This run uses the IHP SG13G2 PDK with a modified .lib file. The gates' delay, capacitance and power values were changed, so the results differ from those of the original IHP SG13G2. The other PDK files (.lef, .gds, wire RC) are unchanged.

===== src/rtl/adl5201_spi_readback.sv =====
// 3-wire SPI read engine for the ADL5201 gain port: sends {1,addr}, releases SDIO,
// captures one data byte and flags it against the expected gain word.
module adl5201_spi_readback #(
  parameter int HALF_DIV = 4,
  parameter int CS_GAP   = 8
) (
  input  logic       CLK,
  input  logic       nRST,
  input  logic       RD_REQ,
  input  logic [6:0] RD_ADDR,
  input  logic [7:0] RD_EXPECT,
  output logic       RD_BUSY,
  output logic       RD_DONE,
  output logic [7:0] RD_DATA,
  output logic       RD_MISMATCH,
  output logic       SPI_CS,
  output logic       SPI_SCLK,
  output logic       SPI_SDO,
  output logic       SPI_SDO_OE,
  input  logic       SPI_SDI
);

  localparam logic [7:0] HALF_LAST = 8'(HALF_DIV - 1);
  localparam logic [7:0] GAP_LAST  = 8'(CS_GAP - 1);

  typedef enum logic [2:0] {IDLE, SETUP, CMD, DATA, HOLD, GAP} state_t;

  state_t      state;
  state_t      state_nxt;
  logic [7:0]  div_cnt;
  logic [4:0]  bit_cnt;
  logic        sclk_q;
  logic [7:0]  tx_sr;
  logic [7:0]  rx_sr;
  logic [7:0]  expect_q;
  logic        done_q;
  logic [7:0]  rd_data_q;
  logic        mismatch_q;
  logic        half_end;
  logic        period_end;

  assign half_end   = (div_cnt == HALF_LAST);
  assign period_end = half_end && sclk_q;

  always_ff @(posedge CLK) begin
    if (!nRST) state <= IDLE;
    else       state <= state_nxt;
  end

  // bit_cnt runs 0..15 across CMD and DATA so one counter covers the whole frame
  always_comb begin
    state_nxt = state;
    case (state)
      IDLE:  if (RD_REQ)                          state_nxt = SETUP;
      SETUP: if (half_end)                        state_nxt = CMD;
      CMD:   if (period_end && bit_cnt == 5'd7)   state_nxt = DATA;
      DATA:  if (period_end && bit_cnt == 5'd15)  state_nxt = HOLD;
      HOLD:  if (half_end)                        state_nxt = GAP;
      GAP:   if (div_cnt == GAP_LAST)             state_nxt = IDLE;
      default:                                    state_nxt = IDLE;
    endcase
  end

  always_comb begin
    SPI_CS      = (state == IDLE) || (state == GAP);
    SPI_SDO_OE  = (state == SETUP) || (state == CMD);
    SPI_SDO     = SPI_SDO_OE & tx_sr[7];
    SPI_SCLK    = sclk_q;
    RD_BUSY     = (state != IDLE);
    RD_DONE     = done_q;
    RD_DATA     = rd_data_q;
    RD_MISMATCH = mismatch_q;
  end

  always_ff @(posedge CLK) begin
    if (!nRST) begin
      div_cnt    <= 8'd0;
      bit_cnt    <= 5'd0;
      sclk_q     <= 1'b0;
      done_q     <= 1'b0;
      rd_data_q  <= 8'd0;
      mismatch_q <= 1'b0;
    end else begin
      done_q <= 1'b0;
      case (state)
        IDLE: begin
          div_cnt <= 8'd0;
          bit_cnt <= 5'd0;
          sclk_q  <= 1'b0;
        end
        SETUP: div_cnt <= half_end ? 8'd0 : div_cnt + 8'd1;
        CMD, DATA: begin
          if (half_end) begin
            div_cnt <= 8'd0;
            sclk_q  <= ~sclk_q;
            if (sclk_q) bit_cnt <= bit_cnt + 5'd1;
          end else begin
            div_cnt <= div_cnt + 8'd1;
          end
        end
        HOLD: begin
          div_cnt <= half_end ? 8'd0 : div_cnt + 8'd1;
          if (half_end) begin
            done_q     <= 1'b1;
            rd_data_q  <= rx_sr;
            mismatch_q <= (rx_sr != expect_q);
          end
        end
        GAP:     div_cnt <= div_cnt + 8'd1;
        default: div_cnt <= 8'd0;
      endcase
    end
  end

  // Shift registers: tx advances as SCLK falls, rx samples on the last high cycle
  always_ff @(posedge CLK) begin
    if (state == IDLE && RD_REQ) begin
      tx_sr    <= {1'b1, RD_ADDR};
      expect_q <= RD_EXPECT;
    end
    if (state == CMD && period_end)  tx_sr <= {tx_sr[6:0], 1'b0};
    if (state == DATA && period_end) rx_sr <= {rx_sr[6:0], SPI_SDI};
  end

endmodule

===== config.mk =====
export PLATFORM = ihp-sg13g2
export DESIGN_NAME = adl5201_spi_readback
export DESIGN_NICKNAME = d
export VERILOG_FILES = /design/src/rtl/adl5201_spi_readback.sv
export SDC_FILE = /design/constraint.sdc
export NUM_CORES = 1
export LEC_CHECK = 0
export ABC_CLOCK_PERIOD_IN_PS = 2100
export BUFFER_PORTS_ARGS = -buffer_cell sg13g2_buf_2
export CAP_MARGIN = 20
export CORE_MARGIN = 20
export CORE_UTILIZATION = 55
export CTS_CLUSTER_DIAMETER = 40
export DETAILED_ROUTE_END_ITERATION = 10
export LIB_FILES = /design/modified/sg13g2_stdcell_typ_1p20V_25C.lib
export PLACE_DENSITY = 0.8
export SLEW_MARGIN = 20
export SYNTH_ARGS = -nofsm -noshare
export SYNTH_HDL_FRONTEND = slang
export SYNTH_SLANG_ARGS = --single-unit

===== constraint.sdc =====
create_clock -name CLK -period 2.1 [get_ports CLK]
set_input_delay 0.105 -clock CLK [delete_from_list [all_inputs] [get_ports CLK]]
set_output_delay 0.105 -clock CLK [all_outputs]
set_load 0.05 [all_outputs]

===== ihp-sg13g2_excerpts/config.mk =====
# Excerpt of ihp-sg13g2/config.mk
# A value set with ?= is a default, which the design's own settings replace.
export DONT_USE_CELLS += \
sg13g2_lgcp_1 \
sg13g2_sighold \
sg13g2_slgcp_1 \
sg13g2_dfrbp_2
export IO_PLACER_V ?= Metal2
export IO_PLACER_H ?= Metal3
export MIN_ROUTING_LAYER    ?= Metal2
export MAX_ROUTING_LAYER    ?= Metal5

===== ihp-sg13g2_excerpts/tech.lef =====
# Excerpt of ihp-sg13g2/lef/sg13g2_tech.lef
LAYER Metal1
  TYPE ROUTING ;
  DIRECTION HORIZONTAL ;
  PITCH 0.42 ;
  WIDTH 0.16 ;
END Metal1
LAYER Metal2
  TYPE ROUTING ;
  DIRECTION VERTICAL ;
  PITCH 0.48 ;
  WIDTH 0.20 ;
END Metal2
LAYER Metal3
  TYPE ROUTING ;
  DIRECTION HORIZONTAL ;
  PITCH 0.42 ;
  WIDTH 0.20 ;
END Metal3
LAYER Metal4
  TYPE ROUTING ;
  DIRECTION VERTICAL ;
  PITCH 0.48 ;
  WIDTH 0.20 ;
END Metal4
LAYER Metal5
  TYPE ROUTING ;
  DIRECTION HORIZONTAL ;
  PITCH 0.42 ;
  WIDTH 0.20 ;
END Metal5
# Excerpt of ihp-sg13g2/lef/sg13g2_stdcell.lef
SITE CoreSite
  CLASS CORE ;
  SIZE 0.48 BY 3.78 ;
END CoreSite

===== ihp-sg13g2_excerpts/setRC.tcl =====
# Excerpt of ihp-sg13g2/setRC.tcl
# kohm/um and pF/um, for estimates until the routed wires are extracted.
set_layer_rc -layer Metal2 -resistance 2.53519E-03 -capacitance 1.69121E-04
set_layer_rc -layer Metal3 -resistance 1.54329E-03 -capacitance 1.82832E-04
set_layer_rc -layer Metal4 -resistance 6.31424E-04 -capacitance 1.66454E-04
set_layer_rc -layer Metal5 -resistance 6.84051E-04 -capacitance 8.57431E-05
set_wire_rc -signal -resistance 2.07259E-03 -capacitance 1.73072E-04
set_wire_rc -clock -resistance 2.48603E-03 -capacitance 1.44812E-04

===== ihp-sg13g2_excerpts/modified/cells.lib =====
/* Modified .lib (not the original IHP SG13G2 values) */
/* Excerpt of the modified library that the flow read. It holds, for a selection of cell families,
   the type with the most instances after synthesis of run 1. It also covers part of the worst setup
   path after layout of run 1. Some of that path's arcs have their delay table, with only the index
   points near the path's slews and loads. Of an arc's conditions, only those that set its delay on
   the path are kept. Further tables are examples, with their first few index points only. Other
   cells, attributes and tables are omitted. */
/* /design/modified/sg13g2_stdcell_typ_1p20V_25C.lib (modified) */
library (sg13g2_stdcell_typ_1p20V_25C) {
  delay_model : table_lookup;
  capacitive_load_unit (1,pf);
  leakage_power_unit : "1pW";
  time_unit : "1ns";
  voltage_unit : "1V";
  nom_voltage : 1.2;
  power_lut_template (POWER_7x7ds1) {
    variable_1 : input_transition_time;
    variable_2 : total_output_net_capacitance;
  }
  lu_table_template (TIMING_DELAY_7x7ds1) {
    variable_1 : input_net_transition;
    variable_2 : total_output_net_capacitance;
  }
  power_lut_template (passive_POWER_7x1ds1) {
    variable_1 : input_transition_time;
  }
  cell (sg13g2_a22oi_1) {
    area : 10.8486;
    cell_leakage_power : 84.7077;
    pin (Y) {
      direction : "output";
      function : "!((A1*A2)+(B1*B2))";
      timing () {
        related_pin : "A1";
        timing_sense : negative_unate;
        timing_type : combinational;
        cell_rise (TIMING_DELAY_7x7ds1) {
          index_1 ("0.0186, 0.0966, 0.174");
          index_2 ("0.001, 0.0234, 0.039");
          values ( \
            "0.0594828, 0.204105, 0.303315", \
            "0.0902308, 0.240742, 0.340362", \
            "0.108516, 0.271237, 0.371748" \
          );
        }
      }
    }
    pin (A1) {
      direction : "input";
      capacitance : 0.00403469;
    }
    pin (A2) {
      direction : "input";
      capacitance : 0.0040244;
    }
    pin (B1) {
      direction : "input";
      capacitance : 0.00394923;
    }
    pin (B2) {
      direction : "input";
      capacitance : 0.00392001;
    }
  }
  cell (sg13g2_and2_1) {
    area : 9.072;
    cell_leakage_power : 96.327;
    pin (X) {
      direction : "output";
      function : "(A*B)";
      timing () {
        related_pin : "A";
        timing_sense : positive_unate;
        timing_type : combinational;
        cell_rise (TIMING_DELAY_7x7ds1) {
          index_1 ("0.0186, 0.0966, 0.174");
          index_2 ("0.001, 0.0234, 0.039");
          values ( \
            "0.0669605, 0.136433, 0.180573", \
            "0.0994721, 0.169927, 0.213991", \
            "0.120807, 0.192097, 0.236388" \
          );
        }
      }
    }
    pin (A) {
      direction : "input";
      capacitance : 0.00266969;
    }
    pin (B) {
      direction : "input";
      capacitance : 0.00266293;
    }
  }
  cell (sg13g2_buf_1) {
    area : 7.2576;
    cell_leakage_power : 92.6663;
    pin (X) {
      direction : "output";
      function : "A";
      timing () {
        related_pin : "A";
        timing_sense : positive_unate;
        timing_type : combinational;
        cell_rise (TIMING_DELAY_7x7ds1) {
          index_1 ("0.0966, 0.174, 0.3294");
          index_2 ("0.0234, 0.039, 0.0648");
          values ( \
            "0.17012, 0.219877, 0.301747", \
            "0.194688, 0.244351, 0.326358", \
            "0.231083, 0.280652, 0.362289" \
          );
        }
      }
    }
    pin (A) {
      direction : "input";
      capacitance : 0.00321401;
    }
  }
  cell (sg13g2_dfrbpq_1) {
    area : 48.9888;
    cell_leakage_power : 433.939;
    pin (Q) {
      direction : "output";
      function : "IQ";
      timing () {
        related_pin : "CLK";
        timing_sense : non_unate;
        timing_type : rising_edge;
        cell_fall (TIMING_DELAY_7x7ds1) {
          index_1 ("0.0186, 0.0966, 0.174");
          index_2 ("0.001, 0.0234, 0.039, 0.0648");
          values ( \
            "0.143485, 0.19448, 0.22667, 0.279799", \
            "0.178461, 0.229573, 0.261891, 0.314992", \
            "0.201975, 0.25306, 0.285342, 0.338426" \
          );
        }
      }
    }
    pin (CLK) {
      direction : "input";
      capacitance : 0.00371137;
      internal_power () {
        rise_power (passive_POWER_7x1ds1) {
          index_1 ("0.0186, 0.0966, 0.174");
          values ( \
            "0.0190005, 0.0183361, 0.0183815" \
          );
        }
      }
    }
    pin (D) {
      direction : "input";
      capacitance : 0.00190229;
    }
    pin (RESET_B) {
      direction : "input";
      capacitance : 0.00681612;
    }
    ff (IQ,IQN) {
      clear : "RESET_B'";
      clocked_on : "CLK";
      next_state : "D";
    }
  }
  cell (sg13g2_inv_1) {
    area : 5.4432;
    cell_leakage_power : 32.7617;
    pin (Y) {
      direction : "output";
      function : "!(A)";
      timing () {
        related_pin : "A";
        timing_sense : negative_unate;
        timing_type : combinational;
        cell_rise (TIMING_DELAY_7x7ds1) {
          index_1 ("0.0186, 0.0966");
          index_2 ("0.001, 0.0234, 0.039");
          values ( \
            "0.0283793, 0.117158, 0.176829", \
            "0.0549701, 0.175783, 0.237832" \
          );
        }
      }
    }
    pin (A) {
      direction : "input";
      capacitance : 0.00309685;
    }
  }
  cell (sg13g2_mux2_1) {
    area : 18.144;
    cell_leakage_power : 184.754;
    pin (X) {
      direction : "output";
      function : "(!S*A0)+(S*A1)";
      timing () {
        related_pin : "S";
        timing_sense : negative_unate;
        timing_type : combinational;
        when : "(A0 * !A1)";
        cell_fall (TIMING_DELAY_7x7ds1) {
          index_1 ("0.0966, 0.174, 0.3294");
          index_2 ("0.001, 0.0234, 0.039");
          values ( \
            "0.230469, 0.318916, 0.36749", \
            "0.258976, 0.347265, 0.396038", \
            "0.299868, 0.388282, 0.436922" \
          );
        }
      }
      internal_power () {
        related_pin : "S";
        rise_power (POWER_7x7ds1) {
          index_1 ("0.0186, 0.0966");
          index_2 ("0.001, 0.0234, 0.039");
          values ( \
            "0.0119813, 0.0124837, 0.01252", \
            "0.0118608, 0.0123377, 0.0124148" \
          );
        }
      }
    }
    pin (A0) {
      direction : "input";
      capacitance : 0.00344788;
    }
    pin (A1) {
      direction : "input";
      capacitance : 0.00357692;
    }
    pin (S) {
      direction : "input";
      capacitance : 0.00626238;
    }
  }
  cell (sg13g2_nand2_1) {
    area : 7.2576;
    cell_leakage_power : 60.1217;
    pin (Y) {
      direction : "output";
      function : "!(A*B)";
    }
    pin (A) {
      direction : "input";
      capacitance : 0.00378057;
    }
    pin (B) {
      direction : "input";
      capacitance : 0.00390134;
    }
  }
  cell (sg13g2_nand3_1) {
    area : 9.072;
    pin (Y) {
      direction : "output";
      function : "!(A*B*C)";
      timing () {
        related_pin : "C";
        timing_sense : negative_unate;
        timing_type : combinational;
        cell_fall (TIMING_DELAY_7x7ds1) {
          index_1 ("0.0966, 0.174, 0.3294");
          index_2 ("0.001, 0.0234");
          values ( \
            "0.0837218, 0.226001", \
            "0.100888, 0.252685", \
            "0.124481, 0.298383" \
          );
        }
      }
    }
    pin (A) {
      direction : "input";
      capacitance : 0.0037725;
    }
    pin (B) {
      direction : "input";
      capacitance : 0.00394243;
    }
    pin (C) {
      direction : "input";
      capacitance : 0.00390271;
    }
  }
  cell (sg13g2_nor2_1) {
    area : 7.2576;
    cell_leakage_power : 35.6571;
    pin (Y) {
      direction : "output";
      function : "!(A+B)";
    }
    pin (A) {
      direction : "input";
      capacitance : 0.00319271;
    }
    pin (B) {
      direction : "input";
      capacitance : 0.00306501;
    }
  }
  cell (sg13g2_nor4_2) {
    area : 21.7728;
    pin (Y) {
      direction : "output";
      function : "!(A+B+C+D)";
      timing () {
        related_pin : "B";
        timing_sense : negative_unate;
        timing_type : combinational;
        cell_rise (TIMING_DELAY_7x7ds1) {
          index_1 ("0.0966, 0.174");
          index_2 ("0.001, 0.0468, 0.078");
          values ( \
            "0.156809, 0.485411, 0.705421", \
            "0.176458, 0.510679, 0.731155" \
          );
        }
      }
    }
    pin (A) {
      direction : "input";
      capacitance : 0.00604682;
    }
    pin (B) {
      direction : "input";
      capacitance : 0.00600302;
    }
    pin (C) {
      direction : "input";
      capacitance : 0.00595566;
    }
    pin (D) {
      direction : "input";
      capacitance : 0.00581067;
    }
  }
  cell (sg13g2_o21ai_1) {
    area : 9.072;
    cell_leakage_power : 58.2544;
    pin (Y) {
      direction : "output";
      function : "!((A1+A2)*B1)";
      timing () {
        related_pin : "A1";
        timing_sense : negative_unate;
        timing_type : combinational;
        cell_rise (TIMING_DELAY_7x7ds1) {
          index_1 ("0.0186, 0.0966, 0.174");
          index_2 ("0.001, 0.0234, 0.039");
          values ( \
            "0.062831, 0.210209, 0.311125", \
            "0.0896274, 0.24067, 0.341852", \
            "0.107051, 0.266739, 0.368291" \
          );
        }
      }
    }
    pin (A1) {
      direction : "input";
      capacitance : 0.00401214;
    }
    pin (A2) {
      direction : "input";
      capacitance : 0.00397531;
    }
    pin (B1) {
      direction : "input";
      capacitance : 0.00381946;
    }
  }
  cell (sg13g2_or2_1) {
    area : 9.072;
    cell_leakage_power : 97.6607;
    pin (X) {
      direction : "output";
      function : "(A+B)";
      timing () {
        related_pin : "A";
        timing_sense : positive_unate;
        timing_type : combinational;
        cell_rise (TIMING_DELAY_7x7ds1) {
          index_1 ("0.0186, 0.0966, 0.174");
          index_2 ("0.001, 0.0234, 0.039");
          values ( \
            "0.0913141, 0.198192, 0.268554", \
            "0.151519, 0.259245, 0.329693", \
            "0.190345, 0.29948, 0.369861" \
          );
        }
      }
    }
    pin (A) {
      direction : "input";
      capacitance : 0.00266625;
    }
    pin (B) {
      direction : "input";
      capacitance : 0.00248089;
    }
  }
  cell (sg13g2_tiehi) {
    area : 7.2576;
    cell_leakage_power : 47.6142;
    pin (L_HI) {
      direction : "output";
      function : "1";
    }
  }
  cell (sg13g2_xnor2_1) {
    area : 14.5152;
    cell_leakage_power : 163.604;
    pin (Y) {
      direction : "output";
      function : "!(A^B)";
      timing () {
        related_pin : "A";
        timing_sense : non_unate;
        timing_type : combinational;
        cell_rise (TIMING_DELAY_7x7ds1) {
          index_1 ("0.0186, 0.0966, 0.174");
          index_2 ("0.001, 0.0234, 0.039");
          values ( \
            "0.0609236, 0.208785, 0.309509", \
            "0.0917703, 0.244813, 0.345944", \
            "0.110933, 0.275931, 0.377936" \
          );
        }
      }
      internal_power () {
        related_pin : "B";
        rise_power (POWER_7x7ds1) {
          index_1 ("0.0186, 0.0966");
          index_2 ("0.001, 0.0234, 0.039");
          values ( \
            "0.00986378, 0.00982278, 0.009599", \
            "0.00944566, 0.00964115, 0.00959364" \
          );
        }
      }
    }
    pin (A) {
      direction : "input";
      capacitance : 0.00803916;
    }
    pin (B) {
      direction : "input";
      capacitance : 0.00727628;
    }
  }
}

(results with the modified .lib)
[After elaboration in Yosys (flattened, before gate mapping)]
Index checks and enable logic that the tools add are counted.
Cells by class
  add/sub/neg operators: 2
  equality and inequality tests: 18
  multiplexer cells: 17
  bitwise operators: 2
  reductions and logical operators: 19
Operators by type and width (number)
  $mux 8: 3
  $mux 3: 6
  $pmux 3 s6: 1
  $ne 2x2->1 const B: 8
  $pmux 8 s2: 1
  $mux 5: 2
  $pmux 5 s2: 1
  $add 8x1->8 const B: 1
  $eq 8x2->1 const B: 1
  $eq 8x3->1 const B: 1
  $ne 8x8->1: 1
  $eq 3x2->1 const B: 2
  $eq 3x3->1 const B: 2
  $logic_and 1x1->1: 6
  $reduce_and 2->1: 3
  $reduce_and 6->1: 1
  $add 5x1->5 const B: 1
  $eq 5x3->1 const B: 1
  $eq 5x4->1 const B: 1
  $reduce_bool 2->1: 2
  $reduce_or 4->1: 1
  $eq 3x1->1 const B: 1
  $logic_not 3->1: 1
  $reduce_and 3->1: 1
  7 further kinds: 9
Storage, ports and cells
  flip-flop bits (word level): 51
  input port bits: 19
  output and inout port bits: 15
  logic and storage cells: 69

[Logic depth before layout (Yosys ltp)]
Gate-level depths: netlist of run 1.
  word-level depth: 5
  gate-level depth with buffers: 7
  gate-level depth less buffers: 6

[Least setup slack after synthesis of run 1]
OpenSTA, ideal clock, no wires.
  path type: register -> register
  from: register div_cnt[4]
  to: register tx_sr[7]
  setup time: 118 ps
  arrival: 1516 ps
  required time: 1982 ps
  setup slack: 467 ps
  cell stages (with the launch flop): 7
  buffers on the path: 1
  period minus slack after synthesis: 1633 ps
  cell sequence: dfrbpq_1 > nor4_2 > nand3_1 > buf_4 > nor4_2 > mux2_1 > or2_1
On the way
  cells in the longest elaborated chain, start to end: 4
  elaborated cells on any way between the ends: 5
  classes of those cells: 1 x eq/ne; 1 x mux; 3 x reduce/logical
Ends and longest elaborated chain
  from (decl): line 30  | logic [7:0] div_cnt;
  from (signal assigned): line 91  | SETUP: div_cnt <= half_end ? 8'd0 : div_cnt + 8'd1;
  from (signal assigned): line 98  | div_cnt <= div_cnt + 8'd1;
  from (signal assigned): line 102  | div_cnt <= half_end ? 8'd0 : div_cnt + 8'd1;
  $eq 8x2->1 (*): line 42  | assign half_end = (div_cnt == HALF_LAST);
  $logic_and 1x1->1 (*): line 43  | assign period_end = half_end && sclk_q;
  $logic_and 1x1->1 (*): line 121  | if (state == CMD && period_end) tx_sr <= {tx_sr[6:0], 1'b0};
  $mux 8 / $reduce_bool 2->1 (equally long branches)
  to (signal assigned): line 118  | tx_sr <= {1'b1, RD_ADDR};
  to (signal assigned): line 121
  to (decl): line 33  | logic [7:0] tx_sr;
Every way passes the cells marked *; elsewhere a longest branch is shown, timed or not.
A chain may end at the register's enable or synchronous reset.

[Worst setup path in the final report of run 1]
  from: register div_cnt[4]
  to: register rx_sr[0]
On the way
  cells in the longest elaborated chain, start to end: 3
Ends and longest elaborated chain
  $eq 8x2->1: line 42
  $logic_and 1x1->1: line 43
  $logic_and 1x1->1: line 122  | if (state == DATA && period_end) rx_sr <= {rx_sr[6:0], SPI_SDI};
  to (signal assigned): line 122
  to (decl): line 34  | logic [7:0] rx_sr;
No other way between the ends.

[Use of the excerpt's cells after synthesis of run 1]
Instances and area
  dfrbpq_1: number 51, area 2498.4 um^2
  mux2_1: number 29, area 526.2 um^2
  nor2_1: number 21, area 152.4 um^2
  and2_1: number 15, area 136.1 um^2
  xnor2_1: number 13, area 188.7 um^2
  inv_1: number 13, area 70.8 um^2
  o21ai_1: number 9, area 81.6 um^2
  a22oi_1: number 8, area 86.8 um^2
  nand2_1: number 8, area 58.1 um^2
  buf_1: number 7, area 50.8 um^2
  nand3_1: number 4, area 36.3 um^2
  or2_1: number 4, area 36.3 um^2
  nor4_2: number 2, area 43.5 um^2
  tiehi: number 1, area 7.3 um^2
  other types (17): number 47, area 546.1 um^2
  all cells: number 232, area 4519.4 um^2

[Cell delays on the worst setup path of the routed design of run 1]
Extracted parasitics: loads include the wires, and delays are computed at the effective capacitance, not at the whole load.
Launch
  path type: register -> register
  launch clock arrival: 0.2963 ns
Arcs
  dfrbpq_1: timing arc CLK to Q, edges rise to fall, input wire delay 0.0000 ns, slew at the input 0.0599 ns, load 0.0355 pF, cell delay 0.2377 ns, arrival at the output 0.5340 ns
  nor4_2: timing arc B to Y, edges fall to rise, input wire delay 0.0005 ns, slew at the input 0.1060 ns, load 0.0112 pF, cell delay 0.2323 ns, arrival at the output 0.7668 ns
  nand3_1: timing arc C to Y, edges rise to fall, input wire delay 0.0001 ns, slew at the input 0.1839 ns, load 0.0068 pF, cell delay 0.1419 ns, arrival at the output 0.9088 ns
  buf_1: timing arc A to X, edges fall to fall, input wire delay 0.0000 ns, slew at the input 0.0896 ns, load 0.0403 pF, cell delay 0.2013 ns, arrival at the output 1.1101 ns
  nor3_1: timing arc B to Y, edges fall to rise, input wire delay 0.0003 ns, slew at the input 0.1479 ns, load 0.0034 pF, cell delay 0.1546 ns, arrival at the output 1.2650 ns
  buf_1: timing arc A to X, edges rise to rise, input wire delay 0.0000 ns, slew at the input 0.1147 ns, load 0.0591 pF, cell delay 0.2887 ns, arrival at the output 1.5538 ns
  mux2_1: timing arc S to X, edges rise to fall, input wire delay 0.0003 ns, slew at the input 0.2789 ns, load 0.0046 pF, cell delay 0.3007 ns, arrival at the output 1.8548 ns
At the end point
  arrival: 1.8548 ns
  required time: 2.2917 ns
  setup slack: 0.4369 ns

(results with the modified .lib)
==> results of run 1 <==
[cell families after synthesis]
kind of cell | count (synthesis) | synth area share
XOR/XNOR | 21 | 0.06745
multiplexers | 29 | 0.1164
AND/OR/NAND/NOR | 76 | 0.1542
other | 1 | 0.001606
flip-flops | 51 | 0.5528
buffers and inverters | 24 | 0.03573
AO/OA/AOI/OAI | 30 | 0.07180
[layer usage]
metal   GRT usage  share of wire  up-vias
Metal2     0.1593           0.57      734
Metal1          -              -      985
Metal5          0              0        -
Metal4          0          0.012        0
Metal3    0.08320           0.42       12
[path summary, 6_finish.rpt]
check / end / slack (ns) / cells after the start / from
max reg2reg: rx_sr[0] / 0.44 / 6 / div_cnt[4]
min reg2reg: div_cnt[0] / 0.31 / 1 / div_cnt[0]
max: rx_sr[0] / 0.44 / 6 / div_cnt[4]
min: expect_q[2] / 0.03 / 2 / RD_EXPECT[2]
[power groups by stage]
stage | Combinational, mW | Clock (mW) | Sequential (mW)
after floorplan | 0.548 | 0 | 2.76
after global placement | 0.668 | 0 | 2.77
after detailed placement | 0.687 | 0 | 2.78
after CTS | 0.690 | 0.464 | 2.74
after global routing | 0.744 | 0.497 | 2.74
final | 0.687 | 0.449 | 2.74
[layout by cell type, fill, tap and decap left out, types with 3 or more instances in the layout]
cell type / netlist / layout
tiehi: 1 / 51
a21o_1: 3 / 3
a221oi_1: 5 / 5
or2_1: 4 / 4
nand4_1: 3 / 3
buf_1: 7 / 14
mux2_1: 29 / 29
and3_1: 3 / 3
nor2_1: 21 / 21
dfrbpq_1: 51 / 51
xor2_1: 8 / 8
buf_4: 1 / 9
o21ai_1: 9 / 9
buf_2: 2 / 39
nor3_1: 4 / 4
nand2_1: 8 / 8
xnor2_1: 13 / 13
a22oi_1: 8 / 8
nand3_1: 4 / 4
and2_1: 15 / 15
nor2b_1: 4 / 4
inv_1: 13 / 13
a21oi_1: 5 / 5
[timing repair]
action,CTS,global route
endpoints found under the hold margin,0,1
hold buffers,0,1
resized for setup,0,0
[layout make-up]
| cell class | instances | share of cell area |
|---|---|---|
| Tie cell | 51 | 0.06853 |
| Inverter | 14 | 0.01444 |
| Timing Repair Buffer | 49 | 0.07894 |
| Clock buffer | 14 | 0.03258 |
| Sequential cell | 51 | 0.4625 |
| Multi-Input combinational cell | 156 | 0.3430 |
[flip-flops by register name, summed over array words and instances, names as in the netlist]
register and count:
RD_MISMATCH 1, SPI_SCLK 1, div_cnt 8, RD_DONE 1
bit_cnt 5, tx_sr 8, rx_sr 8, state 3
RD_DATA 8, expect_q 8
[worst reg2reg max path, delay by kind of cell (launching register included)]
| kind | cells | stage delay, ns |
|---|---|---|
| buf+inv | 2 | 0.49 |
| flops | 1 | 0.24 |
| mux | 1 | 0.30 |
| simple gates | 3 | 0.52 |
==> results.yml, run 1 <==
clocking:
  clock_latency_ns: 0.30
  tritoncts: "built"
  cts_setup_buffers: 0
  root_buffer: "buf_4"
  htreeDepth: 3
  clk_path_buf_depth: 2
  path_clk_slew_ns: 0.07
  cts_inserted_buffers: 9
  cts_sinks: 51
yosys:
  ys_top_cells_by_area: "dfrbpq_1 55%, mux2_1 12%, xnor2_1 4.2%, nor2_1 3.4%, and2_1 3.0%"
  yosysMostFrequentCell: "dfrbpq_1"
  synthCells: 232
  yosysSeqAreaShare: 0.5528
  yosys_warnings: 1
  synth_top_area_share: 0.5528
  synth_top_area_cell: "dfrbpq_1"
  ys_ff_latch: 51
  avgSynthCellArea_um2: 19.48
  synth_area_um2: 4520
  yosysUniqueCellTypes: 31
  ys.flop_type: "dfrbpq_1"
  yosys-top-cells-count: "51 x dfrbpq_1, 29 x mux2_1, 21 x nor2_1, 15 x and2_1"
global_routing:
  grt_pass1_wl_mm: 11.14
  track_usage: 0.05810
  grt-ovfl-total: 0
  grt_pass1_vias: 1790
  antenna_found_initial: 0
  grt_max_degree: 9
hold_path:
  hold_class: "in -> reg"
power:
  switching_share: 0.1863
  power_density_nw_per_um2: 716.8
  power_leakage_nw: 141.8
  p_int_mw: 3.150
  p_total_mw: 3.872
  vdd_drop_max_uv: 4057
  combPwrFrac: 0.177
  p_clk_frac: 0.116
  power_frac_seq: 0.707
  p_sw_uw: 721.4
setup_path:
  cpMostUsedCell: "buf_1"
  slowest_delay_ns: 0.30
  worst-path-max-fanout: 8
  critPathLaunchType: "flop"
  cp_slowest_cell: "mux2_1"
  cp_cell_sequence: "nor4_2 -> nand3_1 -> buf_1 -> nor3_1 -> buf_1 -> mux2_1"
  worst-path-buf-inv: 2
  required_ns: 2.29
  endpoint_kind: "flop"
  crit_family: "simple AND/OR/NAND/NOR gates"
  path_class: "reg -> reg"
  cp.arrival_ns: 1.85
sta:
  finClkSkew_ns: 0.008726
  timing.final.crit_share: 0.7920
  final.setup.tns_ns: 0
  worst_slack_ns: 0.4369
  drv_fanout: 0
  setup_viol: 0
  tightest_slew_ns: 0.2843
  slew_headroom: 0.8866
  hold_viol: 0
  period_minus_slack_ns: 1.663
  slew_viol_final: 0
  whs_ns: 0.03267
  rsz0062_at_grt: "no"
  max_freq_ghz: 0.6013
floorplanning:
  io-pin-count: 34
  fp.dieW_um: 130.7
  tapCellCount: 0
  rows: 23
  dieHeight_um: 130.7
  core_um2: 7845
  initial_core_util: 0.5761
  dieArea_um2: 17070
routing:
  routedWlPerCell_um: 20.37
  wl_metal2_mm: 3.881
  vias_per_cell: 5.167
  ant_nets: 0
  vias: 1731
  metal3_length_mm: 2.863
  wl_metal4_um: 79
  drt_pass1_iterations: 4
  drc_errors: 0
  wirelength_mm: 6.824
  drtIter0Drc: 97
placed_design:
  place_congestion: 0.4925
  postPlaceCellArea_um2: 5209
  hpwl_mm: 5.391
  port_buffers: 33
  dp.cells: 320
  pre_cts_ws_ns: 0.4546
layout:
  nets: 351
  n_antenna_cell: 0
  layoutNonFillerInstCount: 335
  multiInputGateArea_um2: 1853
  drive_gt1_frac: 0.1612
  regArea_um2: 2498
  syn_to_final_growth_pct: 19.51
  finalInstanceArea_um2: 5401
  fillers: 388
  post-route-util: 0.6885
status:
  status: "finished clean"
flow_run:
  max-cap-violations: 0
No activity file was read; power rests on OpenSTA's default activity.
==> run 2: changes to the inputs <==
--- a/config.mk
+++ b/config.mk
@@ -5,15 +5,15 @@
 export SDC_FILE = /design/constraint.sdc
 export NUM_CORES = 1
 export LEC_CHECK = 0
-export ABC_CLOCK_PERIOD_IN_PS = 2100
+export ABC_CLOCK_PERIOD_IN_PS = 1400
 export BUFFER_PORTS_ARGS = -buffer_cell sg13g2_buf_2
 export CAP_MARGIN = 20
 export CORE_MARGIN = 20
-export CORE_UTILIZATION = 55
+export CORE_UTILIZATION = 52
 export CTS_CLUSTER_DIAMETER = 40
 export DETAILED_ROUTE_END_ITERATION = 10
 export LIB_FILES = /design/modified/sg13g2_stdcell_typ_1p20V_25C.lib
-export PLACE_DENSITY = 0.8
+export PLACE_DENSITY = 0.79
 export SLEW_MARGIN = 20
 export SYNTH_ARGS = -nofsm -noshare
 export SYNTH_HDL_FRONTEND = slang
==> constraint.sdc (replaced) <==
create_clock -name CLK -period 1.4 [get_ports CLK]
set_input_delay 0.07 -clock CLK [delete_from_list [all_inputs] [get_ports CLK]]
set_output_delay 0.07 -clock CLK [all_outputs]
set_load 0.05 [all_outputs]
(results with the modified .lib)
==> run 2 against run 1 <==
Compared with the run above: the flow now finishes with violations (setup timing); largest cell class unchanged; via count increased by 8.3%; total power increased by 55%; design area increased by 10%; sequential cell count did not move; routed wire length increased by 8.5%.
==> results.yml, run 2 (synthesis results as in run 1) <==
status:
  status: "finished, violations left"
  violations: "setup timing"
global_routing:
  grt-ovfl-total: 0
  antenna_found_initial: 0
  grt_pass1_wl_mm: 11.60
  grt_max_degree: 9
  grt_pass1_vias: 2002
  track_usage: 0.05898
routing:
  ant_nets: 0
  drt_pass1_iterations: 4
  metal3_length_mm: 3.169
  wirelength_mm: 7.405
  vias_per_cell: 4.997
  drtIter0Drc: 138
  drc_errors: 0
  wl_metal4_um: 161
  vias: 1874
  routedWlPerCell_um: 19.75
  wl_metal2_mm: 4.074
sta:
  hold_viol: 0
  max_freq_ghz: 0.6885
  timing.final.crit_share: 1.038
  rsz0062_at_grt: "yes"
  tightest_slew_ns: 0.2539
  period_minus_slack_ns: 1.453
  drv_fanout: 0
  worst_slack_ns: -0.05251
  setup_viol: 24
  slew_viol_final: 0
  slew_headroom: 0.8988
  finClkSkew_ns: 0.008538
setup_path:
  reg2reg_to: "RD_DATA[5]"
  endpoint_kind: "flop"
  rr_worst_depth: 6
  cp.arrival_ns: 1.64
  rrSetupSlack_ns: -0.05
  cp_slowest_cell: "or3_2"
  r2r_start: "div_cnt[5]"
  slowest_delay_ns: 0.37
  worst-path-max-fanout: 8
  cp_cell_sequence: "nor4_2 -> nand3_1 -> or3_2 -> buf_8 -> mux2_1 -> and2_1"
  critPathLaunchType: "flop"
  required_ns: 1.59
  path_class: "reg -> reg"
placed_design:
  postPlaceCellArea_um2: 5336
  hpwl_mm: 5.554
  pre_cts_ws_ns: -0.1088
  place_congestion: 0.4909
  port_buffers: 33
layout:
  finalInstanceArea_um2: 5949
  nets: 389
  syn_to_final_growth_pct: 31.63
  final_cell_mix: "51 x tiehi, 45 x dfrbpq_1, 44 x buf_2, 29 x mux2_1, 26 x buf_1"
  fillers: 345
  drive_gt1_frac: 0.2187
  n_antenna_cell: 0
  layout_commonest_cell: "tiehi"
floorplanning:
  fp.dieW_um: 133.2
  core_um2: 8054
  dieArea_um2: 17750
  tapCellCount: 0
  io-pin-count: 34
  initial_core_util: 0.5612
  rows: 23
  dieHeight_um: 133.2
clocking:
  root_buffer: "buf_4"
  cts_inserted_buffers: 9
  htreeDepth: 3
  tritoncts: "built"
  clock_latency_ns: 0.30
  cts_sinks: 51
  clk_path_buf_depth: 2
  path_clk_slew_ns: 0.06
power:
  power_density_nw_per_um2: 1007
  power_leakage_nw: 138.3
  vdd_drop_max_uv: 8513
hold_path:
  min_from: "RD_EXPECT[0]"
  min_path_cells: 2
  holdPathEnd: "expect_q[0]"
  hold_class: "in -> reg"
flow_run:
  max-cap-violations: 0
-- run 2: cell count changes in the layout (fill, tap and decap cells not counted), moves of 2 or more --
cell,before,now
dlygate4sd3_1,1,14
inv_4,0,2
nor2_1,21,17
dfrbpq_2,0,6
buf_2,39,44
nor2_2,1,5
buf_1,14,26
buf_8,0,3
dfrbpq_1,51,45
buf_4,9,14
-- run 2: worst max-delay path by stage --
stage | slack, ns | from | cells after the start | endpoint
3_3_place_gp | -0.04 | div_cnt[2] | 6 | tx_sr[7]
5_1_grt | -0.16 | div_cnt[5] | 6 | tx_sr[7]
6_report | -0.05 | div_cnt[5] | 6 | RD_DATA[5]
3_5_place_dp | -0.11 | div_cnt[2] | 6 | tx_sr[7]
4_1_cts | -0.07 | div_cnt[5] | 6 | RD_DATA[5]
2_1_floorplan | -0.16 | div_cnt[2] | 6 | tx_sr[7]
-- run 2: metrics by stage --
stage                 util  TNS, ns  std cells  hold slack (ns)  power (mW)
finish              0.7387  -0.5140        375          0.01129       5.994
global route        0.7387   -3.531        375          0.01116       6.159
CTS                 0.7263  -0.5335        368          0.01047       5.927
detailed placement  0.6625   -1.869        332           0.2957       5.231
global placement    0.6625  -0.4880        332           0.2930       5.208
floorplan                -   -1.132        282           0.1841       4.990
-- run 2: final cells by class --
| type | instances | area, µm² | area share |
|---|---|---|---|
| tie | 51 | 370.1 | 0.06221 |
| multi-input combinational | 156 | 1882 | 0.3163 |
| inverter | 14 | 87.09 | 0.01464 |
| clock buffer | 14 | 176.0 | 0.02958 |
| clock inverter | 2 | 10.89 | 0.001830 |
| sequential | 51 | 2509 | 0.4218 |
| timing repair buffer | 87 | 914.5 | 0.1537 |
-- run 2: report_power, final --
part | internal [mW] | switching (mW)
clock network | 0.293 | 0.388
logic | 0.584 | 0.623
registers | 3.98 | 0.126
-- run 2: per-layer routing --
layer	track usage	up-vias	share of wire
Metal3	0.09283	40	0.43
Metal2	0.1501	767	0.55
Metal4	0	0	0.022
Metal5	0	-	0
Metal1	-	1067	-
-- run 2: critical path, delay by kind of cell, from the launching register on --
family                 cells  cell delay (ns)
buffers and inverters      1             0.14
and+or+nand+nor            4             0.83
DFF                        1             0.19
muxes                      1             0.19
-- run 2: repair_timing --
item	4_1_cts	5_1_grt
resized for setup	13	14
setup buffers	6	7
hold buffers	14	0
pin swaps	9	8
hold endpoints to repair	14	0
setup endpoints to repair	33	41
